--- config.mk ---
export PLATFORM = asap7
export DESIGN_NAME = pwm_duty_decoder
export DESIGN_NICKNAME = d
export VERILOG_FILES = /design/src/rtl/pwm_duty_decoder_pkg.sv /design/src/rtl/pwm_duty_decoder_in_sync.sv /design/src/rtl/pwm_duty_decoder.sv
export SDC_FILE = /design/constraint.sdc
export NUM_CORES = 1
export LEC_CHECK = 0
export ABC_AREA = 1
export BUFFER_PORTS_ARGS = -buffer_cell BUFx2_ASAP7_75t_R
export CAP_MARGIN = 20
export CORE_ASPECT_RATIO = 0.9
export CORE_UTILIZATION = 55
export CORNER = BC
export DETAILED_ROUTE_END_ITERATION = 8
export GPL_ROUTABILITY_DRIVEN = 0
export PLACE_DENSITY = 0.76
export SKIP_CTS_REPAIR_TIMING = 1
export SYNTH_ARGS = -nofsm -noshare
export SYNTH_HDL_FRONTEND = slang
export SYNTH_SLANG_ARGS = --single-unit
--- constraint.sdc ---
# times in ps, capacitances in fF
create_clock -name clk -period 635 [get_ports clk]
set_clock_uncertainty 20 [all_clocks]
set_input_delay 63.5 -clock clk [delete_from_list [all_inputs] [get_ports clk]]
set_output_delay 63.5 -clock clk [all_outputs]
set_load 0.5 [all_outputs]
--- src/rtl/pwm_duty_decoder_pkg.sv ---
// Shared audio definitions: decoder FSM states and default widths/limits that
// must stay aligned with the PWM generator.
package pwm_duty_decoder_pkg;

  localparam int unsigned CNT_W_DEF       = 12;
  localparam int unsigned TIMEOUT_CYC_DEF = 4095;
  localparam int unsigned SYNC_STAGES_DEF = 2;

  typedef enum logic {
    ST_IDLE = 1'b0,
    ST_RUN  = 1'b1
  } dec_state_e;

endpackage

--- src/rtl/pwm_duty_decoder_in_sync.sv ---
// Multi-flop synchroniser for an asynchronous io input, plus a rising-edge
// detect on the synchronised level.
module pwm_in_sync
  import pwm_duty_decoder_pkg::*;
#(
  parameter int unsigned SYNC_STAGES = SYNC_STAGES_DEF
) (
  input  logic clk,
  input  logic reset,
  input  logic d_i,
  output logic pwm_s_o,
  output logic rise_o
);

  logic [SYNC_STAGES-1:0] sync_q;
  logic                   pwm_d_q;

  // Synchroniser chain and one-cycle delayed copy for edge detection
  always_ff @(posedge clk or posedge reset) begin
    if (reset) begin
      sync_q  <= '0;
      pwm_d_q <= 1'b0;
    end else begin
      sync_q  <= {sync_q[SYNC_STAGES-2:0], d_i};
      pwm_d_q <= sync_q[SYNC_STAGES-1];
    end
  end

  assign pwm_s_o = sync_q[SYNC_STAGES-1];
  assign rise_o  = sync_q[SYNC_STAGES-1] & ~pwm_d_q;

endmodule

--- src/rtl/pwm_duty_decoder.sv ---
// PWM receive decoder: measures high time and period between synchronised
// rising edges and delivers them over valid/ready with timeout and overrun flags.
module pwm_duty_decoder
  import pwm_duty_decoder_pkg::*;
#(
  parameter int unsigned CNT_W       = CNT_W_DEF,
  parameter int unsigned SYNC_STAGES = SYNC_STAGES_DEF,
  parameter int unsigned TIMEOUT_CYC = TIMEOUT_CYC_DEF
) (
  input  logic             clk,
  input  logic             reset,
  input  logic             enable,
  input  logic             pwm_in,
  output logic [CNT_W-1:0] sample_o,
  output logic [CNT_W-1:0] period_o,
  output logic             sample_valid_o,
  input  logic             sample_ready_i,
  output logic             timeout_o,
  output logic             level_o,
  output logic             overrun_o,
  input  logic             overrun_clr_i
);

  localparam logic [CNT_W-1:0] TIMEOUT_VAL = CNT_W'(TIMEOUT_CYC);
  localparam logic [CNT_W-1:0] CNT_ONE     = {{(CNT_W-1){1'b0}}, 1'b1};

  logic             pwm_s;
  logic             rise;

  dec_state_e       state_q;
  logic [CNT_W-1:0] period_cnt_q;
  logic [CNT_W-1:0] hi_cnt_q;
  logic             emit_q;
  logic [CNT_W-1:0] emit_hi_q;
  logic [CNT_W-1:0] emit_per_q;
  logic             timeout_q;
  logic             level_q;

  logic [CNT_W-1:0] sample_q, sample_d;
  logic [CNT_W-1:0] period_q, period_d;
  logic             valid_q, valid_d;
  logic             overrun_q, overrun_d;

  pwm_in_sync #(
    .SYNC_STAGES(SYNC_STAGES)
  ) u_sync (
    .clk    (clk),
    .reset  (reset),
    .d_i    (pwm_in),
    .pwm_s_o(pwm_s),
    .rise_o (rise)
  );

  // Measurement FSM; a completed period is staged in emit_* for one cycle
  always_ff @(posedge clk or posedge reset) begin
    if (reset) begin
      state_q      <= ST_IDLE;
      period_cnt_q <= '0;
      hi_cnt_q     <= '0;
      emit_q       <= 1'b0;
      emit_hi_q    <= '0;
      emit_per_q   <= '0;
      timeout_q    <= 1'b0;
      level_q      <= 1'b0;
    end else if (!enable) begin
      state_q      <= ST_IDLE;
      period_cnt_q <= '0;
      hi_cnt_q     <= '0;
      emit_q       <= 1'b0;
      timeout_q    <= 1'b0;
    end else begin
      emit_q <= 1'b0;
      case (state_q)
        ST_IDLE: begin
          if (rise) begin
            state_q      <= ST_RUN;
            period_cnt_q <= CNT_ONE;
            hi_cnt_q     <= CNT_ONE;
            timeout_q    <= 1'b0;
          end
        end
        ST_RUN: begin
          if (rise) begin
            emit_q       <= 1'b1;
            emit_hi_q    <= hi_cnt_q;
            emit_per_q   <= period_cnt_q;
            period_cnt_q <= CNT_ONE;
            hi_cnt_q     <= CNT_ONE;
          end else if (period_cnt_q == TIMEOUT_VAL) begin
            // Line is dead; drop the partial period and remember where it stuck
            state_q      <= ST_IDLE;
            timeout_q    <= 1'b1;
            level_q      <= pwm_s;
            period_cnt_q <= '0;
            hi_cnt_q     <= '0;
          end else begin
            period_cnt_q <= period_cnt_q + CNT_ONE;
            hi_cnt_q     <= hi_cnt_q + {{(CNT_W-1){1'b0}}, pwm_s};
          end
        end
        default: begin
          state_q <= ST_IDLE;
        end
      endcase
    end
  end

  // Output handshake next state; overrun set beats a same-cycle clear
  always_comb begin
    sample_d  = sample_q;
    period_d  = period_q;
    valid_d   = valid_q;
    overrun_d = overrun_clr_i ? 1'b0 : overrun_q;
    if (!enable) begin
      valid_d = 1'b0;
    end else if (emit_q) begin
      if (!valid_q || sample_ready_i) begin
        sample_d = emit_hi_q;
        period_d = emit_per_q;
        valid_d  = 1'b1;
      end else begin
        overrun_d = 1'b1;
      end
    end else if (sample_ready_i) begin
      valid_d = 1'b0;
    end else begin
      valid_d = valid_q;
    end
  end

  // Output sample register
  always_ff @(posedge clk or posedge reset) begin
    if (reset) begin
      sample_q  <= '0;
      period_q  <= '0;
      valid_q   <= 1'b0;
      overrun_q <= 1'b0;
    end else begin
      sample_q  <= sample_d;
      period_q  <= period_d;
      valid_q   <= valid_d;
      overrun_q <= overrun_d;
    end
  end

  assign sample_o       = sample_q;
  assign period_o       = period_q;
  assign sample_valid_o = valid_q;
  assign timeout_o      = timeout_q;
  assign level_o        = level_q;
  assign overrun_o      = overrun_q;

endmodule

==> results of run 1 <==
sequential cells by signal (all words and copies together), names as in the netlist:
name and flops:
state_q 1, emit_hi_q 12, overrun_o 1, u_sync.sync_q 2
hi_cnt_q 12, timeout_o 1, emit_per_q 12, u_sync.pwm_d_q 1
emit_q 1, level_o 1, sample_o 12, period_cnt_q 12
period_o 12, sample_valid_o 1
worst min-delay path by stage:
stage / start / endpoint / slack, ps
finish: pwm_in / u_sync.sync_q[0] / 5
global route: pwm_in / u_sync.sync_q[0] / 3
CTS: pwm_in / u_sync.sync_q[0] / -7
detailed placement: u_sync.sync_q[0] / u_sync.sync_q[1] / 13
global placement: u_sync.sync_q[0] / u_sync.sync_q[1] / 12
floorplan: u_sync.sync_q[0] / u_sync.sync_q[1] / 11
cell families (layout without fill, tap and decap cells):
group	Yosys count	count (layout)	synth area share, %
xor gates and xnor gates	17	17	4.83
and+or+nand+nor	111	111	18.9
other	1	81	0.0774
DFF	81	81	54.4
AOI/OAI and AO/OA	83	83	15.0
buffers and inverters	73	114	6.84
layout by cell type, fill, tap and decap left out:
cell type | netlist | routed
AOI21x1 | 9 | 9
BUFx12 | 0 | 2
NOR2x1 | 67 | 67
NOR3x1 | 3 | 3
NOR2x2 | 3 | 3
NAND2x1 | 18 | 18
INVx4 | 1 | 2
DFFASRHQNx1 | 81 | 81
AO21x1 | 50 | 50
OR3x1 | 1 | 1
XOR2x2 | 16 | 16
NAND3x1 | 6 | 6
OAI21x1 | 11 | 11
BUFx16f | 0 | 2
OA21x2 | 2 | 2
XNOR2x2 | 1 | 1
OR2x2 | 1 | 1
INVx1 | 57 | 56
INVx3 | 1 | 2
AO32x1 | 1 | 1
AND3x1 | 2 | 2
TIEHIx1 | 1 | 81
AND2x2 | 8 | 8
INVx5 | 0 | 1
OAI22x1 | 10 | 10
BUFx4 | 0 | 9
BUFx3 | 2 | 1
BUFx2 | 9 | 36
INVx2 | 2 | 3
NAND2x2 | 2 | 2
power breakdown:
part / switching, mW / internal [mW] / leakage, nW
clock network: 0.0665 / 0.0621 / 1.42
registers: 0.0208 / 0.183 / 8.73
logic: 0.0447 / 0.0474 / 17.4
total: 0.132 / 0.293 / 27.6
layout make-up:
| cell class | instances | share of cell area (%) |
|---|---|---|
| tie | 81 | 5.37 |
| sequential | 81 | 46.6 |
| timing repair buffer | 37 | 4.86 |
| multi-input combinational | 211 | 33.2 |
| clock buffer | 13 | 2.32 |
| tap | 70 | 3.10 |
| clock inverter | 3 | 0.398 |
| inverter | 61 | 4.22 |
per-layer routing:
layer  GRT usage, %  part of all wire, %
M7                0                    0
M6                0                    0
M5             2.10                  2.2
M4             2.00                  9.6
M3             13.7                   46
M2             18.5                   42
stage by stage:
stage	utilization, %	cell area [um2]	hold WS, ps
floorplan	-	60.0	10.8
global placement	63.1	63.4	12.0
detailed placement	63.7	64.1	13.3
CTS	65.5	65.9	-6.75
global route	65.6	65.9	2.62
finish	65.6	65.9	5.37
worst max-delay path, delay by kind of cell, from the launching register on:
family | cells | cell delay (ps)
AO/OA/AOI/OAI | 1 | 14
buffers and inverters | 2 | 75
flip-flops | 1 | 58
AND/OR/NAND/NOR | 4 | 106
==> results.txt, run 1 <==
----------------------------------------------------
[Place]
  Port Buffer Count ... 33
  Worst slack, placed ... about 340 ps
  Post-Place Cells ... 540
  Placed wire-length estimate after detailed placement ... 623 um

[Yosys]
  Sequential area share after synthesis ... 54.4%
  Distinct cell type count of the synthesized netlist ... 27
  Number of instances in the synthesized netlist ... 366
  Cell Area, Synth ... approximately 56 um2
  Area leader, netlist ... DFFASRHQNx1
  Dominant cell by count in the synthesized netlist ... DFFASRHQNx1
  Synth top cells by count ... 81 x DFFASRHQNx1, 67 x NOR2x1, 57 x INVx1
  Yosys reg bits ... 81
  Top post-synthesis cells by area ... DFFASRHQNx1 54%, NOR2x1 10%, AO21x1 7.7%
  Most used DFF post-synth ... DFFASRHQNx1
  Yosys warns ... 1
  Area share of the largest cell type after synthesis ... between 50 and 60%
  Mean instance size in the synthesized netlist ... 0.154 um2
  Proportion of synthesized flip-flops having asynchronous set or reset ... 100%

[Timing]
  Post-layout min period ... 292 ps
  Fmax ... 3430 MHz
  Ratio of final minimum period to clock period ... 45.9%
  Number of failing hold endpoints at the final stage ... 0
  Max Slew Vio Count ... 0
  Unrepaired setup endpoints after global routing ... false
  Finish-stage setup viols ... 0
  Transition time of the tightest slew-check pin ... 182 ps
  Final setup slack of the worst path ... roughly 340 ps
  Worst slew margin ... between 40% and 50%
  Final-layout setup total negative slack ... 0 ps

[Setup path]
  Critical Path Slowest Stage Cell ... INVx1
  Critical path launch point ... u_sync.sync_q[1]
  Setup Crit Path Kind ... reg -> reg
  RR Startpoint ... u_sync.sync_q[1]
  Cells along the critical path ... INVx3 -> NAND2x2 -> AND2x2 -> INVx1 -> NAND3x1 -> OAI21x1 -> NOR2x1
  Largest fanout on the critical path ... 14
  Endpoint of the worst-slack reg-to-reg timing path ... period_cnt_q[10]
  Required time of the worst setup path ... 650 ps
  Crit. End Element ... flop
  Worst Reg-to-Reg Cells ... 7
  Register-to-register path setup slack ... 343 ps
  Data arrival, critical path ... 306 ps
  Nature of the critical path startpoint ... flop
  Worst setup path endpoint ... period_cnt_q[10]
  CP peak stage delay ... 64 ps

[Run]
  Max-capacitance violation count ... 0

[Floorplan]
  Core footprint ... a little over 100 um2
  Number of rows in the core area ... 35
  Chip Height ... 11.6 um
  Die outline area ... 147 um2
  I/O pin count ... 34
  Die width ... 12.7 um
  Initial Util ... 56.2%

[Power and ir drop]
  Max rail drop VDD ... 0.00290 V
  Leakage dissipation ... 27.6 nW
  Total Power ... 0.425 mW
  Power per cell area ... 6440 mW/mm2

[Detailed routing]
  Routed wirelength normalized by instance count ... 1.52 um
  Sum of M3 wire segment lengths after detailed routing ... 388 um
  Sum of routed wire segments on M2 ... 358 um
  DR WL M4 ... 81 um
  Iteration-0 DRC count of the detailed router ... between 100 and 150
  Number of routed nets with antenna violations ... 0
  Pre-antenna DRT Iters ... 2
  Vias per cell ... 5.99
  Routed vias ... 3338
  Drc violations ... 0
  Overall routed net length ... 847 um

[Global route]
  Overall track demand over capacity in global routing ... 7.34%
  Via count of the first global-routing pass ... around 3000
  Largest net degree at the start of global routing ... 43
  Aggregate global routing overflow ... 0
  Global-route wire length before repair ... between 1 and 1.5 mm

[CTS]
  Htree depth ... 3
  Number of sinks driven by the clock tree ... 81
  Register clock-pin slew on the reported worst setup and hold paths ... about 18 ps
  Worst-skew pair later-pin latency ... 47 ps
  Number of buffers between clock root and the deepest sink ... 2
  Clock root buffer ... BUFx4
  CTS tree ... built
  Number of buffers added by the clock tree synthesis step ... 9

[Cells and area]
  Fraction of final layout cells with drive strength greater than 1 ... 18.7%
  Finished Layout Cells ... 557
  Antenna diode count ... 0
  Filler Cell Count ... about 530
  Area of the multi-input gates ... 21.9 um2
  Final-stage net count ... 488
  FF/Latch Area ... 30.7 um2
  Synthesis-to-layout area growth ... 16.8%

[Min path]
  Hold Crit Depth ... 2
  Hold crit path type ... in -> reg

[Run status]
  Result of the run ... finished, final reports clean

----------------------------------------------------
Power figures use the tool's default switching activity.
==> run 2, diff against run 1 <==
==> constraint.sdc (replaced) <==
# times in ps, capacitances in fF
create_clock -name clk -period 290 [get_ports clk]
set_clock_uncertainty 20 [all_clocks]
set_input_delay 29 -clock clk [delete_from_list [all_inputs] [get_ports clk]]
set_output_delay 29 -clock clk [all_outputs]
set_load 0.5 [all_outputs]
==> run 2 against run 1 <==
The run now ends with negative hold slack unresolved. Sequential power is 120% higher. Sequential cell count is the same. Clock-buffer cell count fell by 1. Critical endpoint is now period_cnt_q[5]. Largest cell class unchanged.
==> results.txt, run 2 (synthesized netlist as in run 1, its figures left out) <==
----------------------------------------------------
[CTS]
  Number of buffers added by the clock tree synthesis step ... 9 (unchanged)
  Register clock-pin slew on the reported worst setup and hold paths ... 20 ps (about the same)
  Clock root buffer ... BUFx4
  Worst-skew pair later-pin latency ... 47 ps (about the same)
  CTS tree ... built
  Number of sinks driven by the clock tree ... 81 (unchanged)
  Number of buffers between clock root and the deepest sink ... 2 (unchanged)
  Htree depth ... 3 (unchanged)

[Timing]
  Worst slack on hold paths ... -0.892 ps (-6.26 ps)
  Max Slew Vio Count ... 0 (unchanged)
  Transition time of the tightest slew-check pin ... 95.6 ps (-86.2 ps)
  Final-layout setup total negative slack ... 0 ps (unchanged)
  Post-layout min period ... 237 ps (-54.8 ps)
  Finish-stage setup viols ... 0 (unchanged)
  Worst slew margin ... 70.1% (+27 points)
  Final setup slack of the worst path ... 53.3 ps (-290 ps)
  Number of failing hold endpoints at the final stage ... 2 (+2)
  Fmax ... 4220 MHz (+23%)
  Ratio of final minimum period to clock period ... 81.6% (+36 points)
  Unrepaired setup endpoints after global routing ... false

[Setup path]
  Crit. End Element ... flop
  Worst Reg-to-Reg Cells ... 6 (-1)
  Nature of the critical path startpoint ... flop
  Endpoint of the worst-slack reg-to-reg timing path ... period_cnt_q[5]
  Required time of the worst setup path ... 303 ps (-346 ps)
  Register-to-register path setup slack ... 53 ps (-290 ps)
  Data arrival, critical path ... 250 ps (-56 ps)
  Largest fanout on the critical path ... 11 (-3)
  RR Startpoint ... period_cnt_q[0]
  Setup Crit Path Kind ... reg -> reg

[Cells and area]
  Synthesis-to-layout area growth ... 19.0%
  Most frequent cells in the layout ... 81 x DFFASRHQNx1, 81 x TIEHIx1, 67 x NOR2x1, 56 x INVx1, 50 x AO21x1
  Design area ... 67.2 um2 (+1.9%)
  Fraction of final layout cells with drive strength greater than 1 ... 21.4% (+2.7 points)
  Antenna diode count ... 0 (unchanged)
  Core utilization of the finished layout ... 66.9% (+1.3 points)
  Final-stage net count ... 505 (+3.5%)

[Global route]
  Aggregate global routing overflow ... 0 (unchanged)
  Overall track demand over capacity in global routing ... 7.62% (+0.28 points)
  Via count of the first global-routing pass ... 3212 (+5.8%)
  Largest net degree at the start of global routing ... 40 (-7.0%)
  Global-route wire length before repair ... 1.48 mm (+4.2%)

[Place]
  Port Buffer Count ... 33 (unchanged)
  Post-DP Area ... 64.1 um2 (about the same)
  Worst slack, placed ... 59.1 ps (-276 ps)
  Placed wire-length estimate after detailed placement ... 624 um (about the same)

[Run status]
  Result of the run ... finished, violations left
  Violations in the final reports ... negative hold slack

[Detailed routing]
  Routed wirelength normalized by instance count ... 1.51 um (-0.67%)
  Sum of M3 wire segment lengths after detailed routing ... 409 um (+5.4%)
  Vias per cell ... 5.95 (-0.78%)
  Iteration-0 DRC count of the detailed router ... 99 (-27%)
  Number of routed nets with antenna violations ... 0 (unchanged)
  Sum of routed wire segments on M2 ... 349 um (-2.5%)
  Pre-antenna DRT Iters ... 2 (unchanged)
  Routed vias ... 3413 (+2.2%)
  Overall routed net length ... 867 um (+2.4%)
  Drc violations ... 0 (unchanged)
  DR WL M4 ... 90 um (+11%)

[Floorplan]
  Core footprint ... 101 um2 (unchanged)
  Number of rows in the core area ... 35 (unchanged)
  Die width ... 12.7 um (unchanged)
  I/O pin count ... 34 (unchanged)
  Die outline area ... 147 um2 (unchanged)
  Initial Util ... 56.2% (unchanged)
  Chip Height ... 11.6 um (unchanged)

[Power and ir drop]
  Power per cell area ... 14000 mW/mm2 (+120%)
  Max rail drop VDD ... 0.00656 V (+130%)
  Leakage dissipation ... 28.3 nW (+2.7%)

[Run]
  Max-capacitance violation count ... 0 (unchanged)

[Min path]
  Hold crit path type ... in -> async

----------------------------------------------------
==> run 2: cell count changes in the layout (fill, tap and decap cells not counted) <==
cell / previous run / this run
BUFx2: 36 / 48
BUFx6f: 0 / 3
INVx4: 2 / 1
CKINVDCx5p33: 0 / 1
BUFx16f: 2 / 0
BUFx3: 1 / 4
INVx5: 1 / 2
==> run 2: layout make-up <==
type	instances	area, um2
clock inverter	4	0.598
clock buffer	12	1.46
timing repair buffer	54	4.21
tie	81	3.54
multi-input combinational	211	21.9
fill	543	33.3
tap	70	2.04
sequential	81	30.7
inverter	61	2.78
==> run 2: layer usage <==
metal	share of wire, %	track usage (%)	up-vias
M4	10	2.59	21
M7	0	0	-
M6	0	0	0
M1	-	-	1319
M3	47	14.0	188
M2	40	19.2	1885
M5	2.0	1.93	0
==> run 2: through the flow <==
step | cells | total power [mW]
after floorplan | 446 | 0.601
after global placement | 544 | 0.654
after detailed placement | 544 | 0.657
after CTS | 560 | 0.941
after global routing | 574 | 0.973
final | 574 | 0.940
==> run 2: worst max-delay path, stage by stage, from the launching register on <==
cell	delay [ps]
DFFASRHQNx1	58
NOR2x2	20
NAND2x2	17
NOR2x2	21
AOI21x1	40
INVx4	24
OAI22x1	14
==> run 2: worst max-delay path by stage <==
| stage | cells after the start | start | end | slack, ps |
|---|---|---|---|---|
| 6_report | 6 | period_cnt_q[0] | period_cnt_q[5] | 53 |
| 3_5_place_dp | 6 | period_cnt_q[0] | period_cnt_q[7] | 59 |
| 2_1_floorplan | 7 | period_cnt_q[0] | period_cnt_q[5] | 75 |
| 5_1_grt | 6 | period_cnt_q[0] | period_cnt_q[5] | 47 |
| 3_3_place_gp | 6 | period_cnt_q[0] | period_cnt_q[6] | 64 |
| 4_1_cts | 6 | period_cnt_q[0] | hi_cnt_q[11] | 56 |
==> run 2: power by group <==
part	leakage [nW]	switching, mW	internal (mW)
Sequential	8.73	0.0447	0.401
Clock	1.49	0.155	0.136
Combinational	18.1	0.0982	0.106
==> run 3, diff against run 2 <==
==> constraint.sdc (replaced) <==
# times in ps, capacitances in fF
create_clock -name clk -period 235 [get_ports clk]
set_clock_uncertainty 20 [all_clocks]
set_input_delay 23.5 -clock clk [delete_from_list [all_inputs] [get_ports clk]]
set_output_delay 23.5 -clock clk [all_outputs]
set_load 0.5 [all_outputs]
==> run 3 against run 2 <==
The flow now finishes without violations. Combinational power increased by 25%. Critical path depth increased by 1. Sequential power increased by 24%. Clock-buffer cell count decreased by 1. Total power increased by 19%. Design area increased by 0.26%. Maximum frequency increased by 7.5%. Largest power group unchanged.
==> results.txt, run 3 (synthesized netlist as in run 1, its figures left out) <==
----------------------------------------------------
[Global route]
  Largest net degree at the start of global routing ... 58 (+45%)
  Via count of the first global-routing pass ... 3009 (-6.3%)
  Overall track demand over capacity in global routing ... 7.27% (-0.35 points)
  Aggregate global routing overflow ... 0 (unchanged)
  Global-route wire length before repair ... 1.40 mm (-5.4%)

[Floorplan]
  I/O pin count ... 34 (unchanged)
  Chip Height ... 11.6 um (unchanged)
  Number of rows in the core area ... 35 (unchanged)
  Die outline area ... 147 um2 (unchanged)
  Die width ... 12.7 um (unchanged)
  Core footprint ... 101 um2 (unchanged)
  Initial Util ... 56.2% (unchanged)

[Detailed routing]
  Overall routed net length ... 859 um (-0.92%)
  Drc violations ... 0 (unchanged)
  Highest metal layer used by the detailed router ... M5
  Routed wirelength normalized by instance count ... 1.48 um (-1.9%)
  Vias per cell ... 5.81 (-2.3%)
  Routed vias ... 3370 (-1.3%)
  Sum of M3 wire segment lengths after detailed routing ... 403 um (-1.5%)
  Sum of routed wire segments on M2 ... 355 um (+1.7%)
  Pre-antenna DRT Iters ... 3 (+1)
  Number of routed nets with antenna violations ... 0 (unchanged)
  DR WL M4 ... 84 um (-6.7%)
  Iteration-0 DRC count of the detailed router ... 71 (-28%)

[Cells and area]
  Final-stage net count ... 512 (+1.4%)
  Fraction of final layout cells with drive strength greater than 1 ... 22.4% (+0.92 points)
  Antenna diode count ... 0 (unchanged)
  Core utilization of the finished layout ... 67.0% (+0.17 points)
  Synthesis-to-layout area growth ... 19.3%
  Most frequent cells in the layout ... 81 x DFFASRHQNx1, 81 x TIEHIx1, 67 x NOR2x1, 56 x INVx1, 52 x BUFx2
  Filler Cell Count ... 537 (-1.1%)
  Design area ... 67.4 um2 (+0.26%)

[CTS]
  Register clock-pin slew on the reported worst setup and hold paths ... 19 ps (about the same)
  CTS tree ... built
  Number of sinks driven by the clock tree ... 81 (unchanged)
  Number of buffers between clock root and the deepest sink ... 2 (unchanged)
  Htree depth ... 3 (unchanged)
  Worst-skew pair later-pin latency ... 47 ps (about the same)
  Clock root buffer ... BUFx4
  Number of buffers added by the clock tree synthesis step ... 9 (unchanged)

[Setup path]
  Nature of the critical path startpoint ... flop
  Required time of the worst setup path ... 249 ps (-55 ps)
  CP bufs+invs ... 1 (unchanged)
  CP peak stage delay ... 49 ps (-9 ps)
  Cell type group with the largest total delay on the critical path ... simple AND/OR/NAND/NOR gates
  Cells along the critical path ... BUFx3 -> NOR2x1 -> NAND2x1 -> NOR3x1 -> NAND2x1 -> XOR2x2 -> NOR2x1
  Crit. End Element ... flop
  Largest fanout on the critical path ... 4 (-7)
  Critical Path Slowest Stage Cell ... DFFASRHQNx1
  Data arrival, critical path ... 234 ps (-16 ps)
  Setup Crit Path Kind ... reg -> reg

[Timing]
  Fmax ... 4540 MHz (+7.5%)
  Transition time of the tightest slew-check pin ... 95.2 ps (-0.410 ps)
  Worst slew margin ... 70.2% (+0.13 points)
  Final-layout setup total negative slack ... 0 ps (unchanged)
  Final setup slack of the worst path ... 14.8 ps (-38.5 ps)
  Ratio of final minimum period to clock period ... 93.7% (+12 points)
  Post-layout min period ... 220 ps (-16.5 ps)
  Unrepaired setup endpoints after global routing ... false
  Number of failing hold endpoints at the final stage ... 0 (-2)
  Max Slew Vio Count ... 0 (unchanged)
  Finish-stage setup viols ... 0 (unchanged)

[Place]
  Worst slack, placed ... 17.9 ps (-41.1 ps)
  Port Buffer Count ... 33 (unchanged)
  Post-DP Area ... 64.5 um2 (+0.59%)
  Placed wire-length estimate after detailed placement ... 638 um (+2.3%)

[Power and ir drop]
  Max rail drop VDD ... 0.00815 V (+24%)
  Leakage dissipation ... 28.6 nW (+1.0%)
  Power per cell area ... 16700 mW/mm2 (+19%)
  Total Power ... 1.12 mW (+19%)

[Run status]
  Result of the run ... finished, final reports clean

[Run]
  Max-capacitance violation count ... 0 (unchanged)

[Min path]
  Hold crit path type ... in -> reg

----------------------------------------------------
run 3: per-stage QoR:
step / instances / hold slack, ps
after floorplan: 446 / -6.47
after global placement: 547 / 4.63
after detailed placement: 547 / 4.76
after CTS: 562 / -47.1
after global routing: 580 / 1.12
final: 580 / 1.74
run 3: power breakdown:
group / switching [mW] / internal, mW / total (mW)
logic: 0.122 / 0.134 / 0.256
registers: 0.0553 / 0.495 / 0.550
clock network: 0.180 / 0.136 / 0.316
total: 0.357 / 0.765 / 1.12
run 3: metal layers:
layer | track usage, % | vias up
M7 | 0 | -
M6 | 0 | 0
M5 | 1.62 | 0
M4 | 2.78 | 18
M3 | 13.7 | 166
M2 | 17.8 | 1854
M1 | - | 1332
run 3: final cells by class:
cell class                      instances  area [um2]  share of cell area, %
Timing Repair Buffer                   61        4.88                   7.25
Sequential cell                        81        30.7                   45.6
Tie cell                               81        3.54                   5.26
Multi-Input combinational cell        211        21.9                   32.5
Tap cell                               70        2.04                   3.03
Inverter                               61        2.78                   4.13
Clock buffer                           11        1.22                   1.82
Clock inverter                          4       0.335                  0.498
run 3: final timing paths:
path                                  start  slack, ps          endpoint  depth (start not counted)
min                          sample_ready_i          2    sample_valid_o                          5
min reg2reg                u_sync.sync_q[0]         12  u_sync.sync_q[1]                          1
max                        u_sync.sync_q[1]         15      hi_cnt_q[10]                          7
min in group asynchronous             reset          5       sample_o[7]                          6
max in group asynchronous             reset        151           level_o                          6
max reg2reg                u_sync.sync_q[1]         15      hi_cnt_q[10]                          7
run 3: worst min-delay path: stages:
cell	delay, ps
BUFx2	10
BUFx2	12
NOR2x1	8
OA21x2	17
BUFx2	12
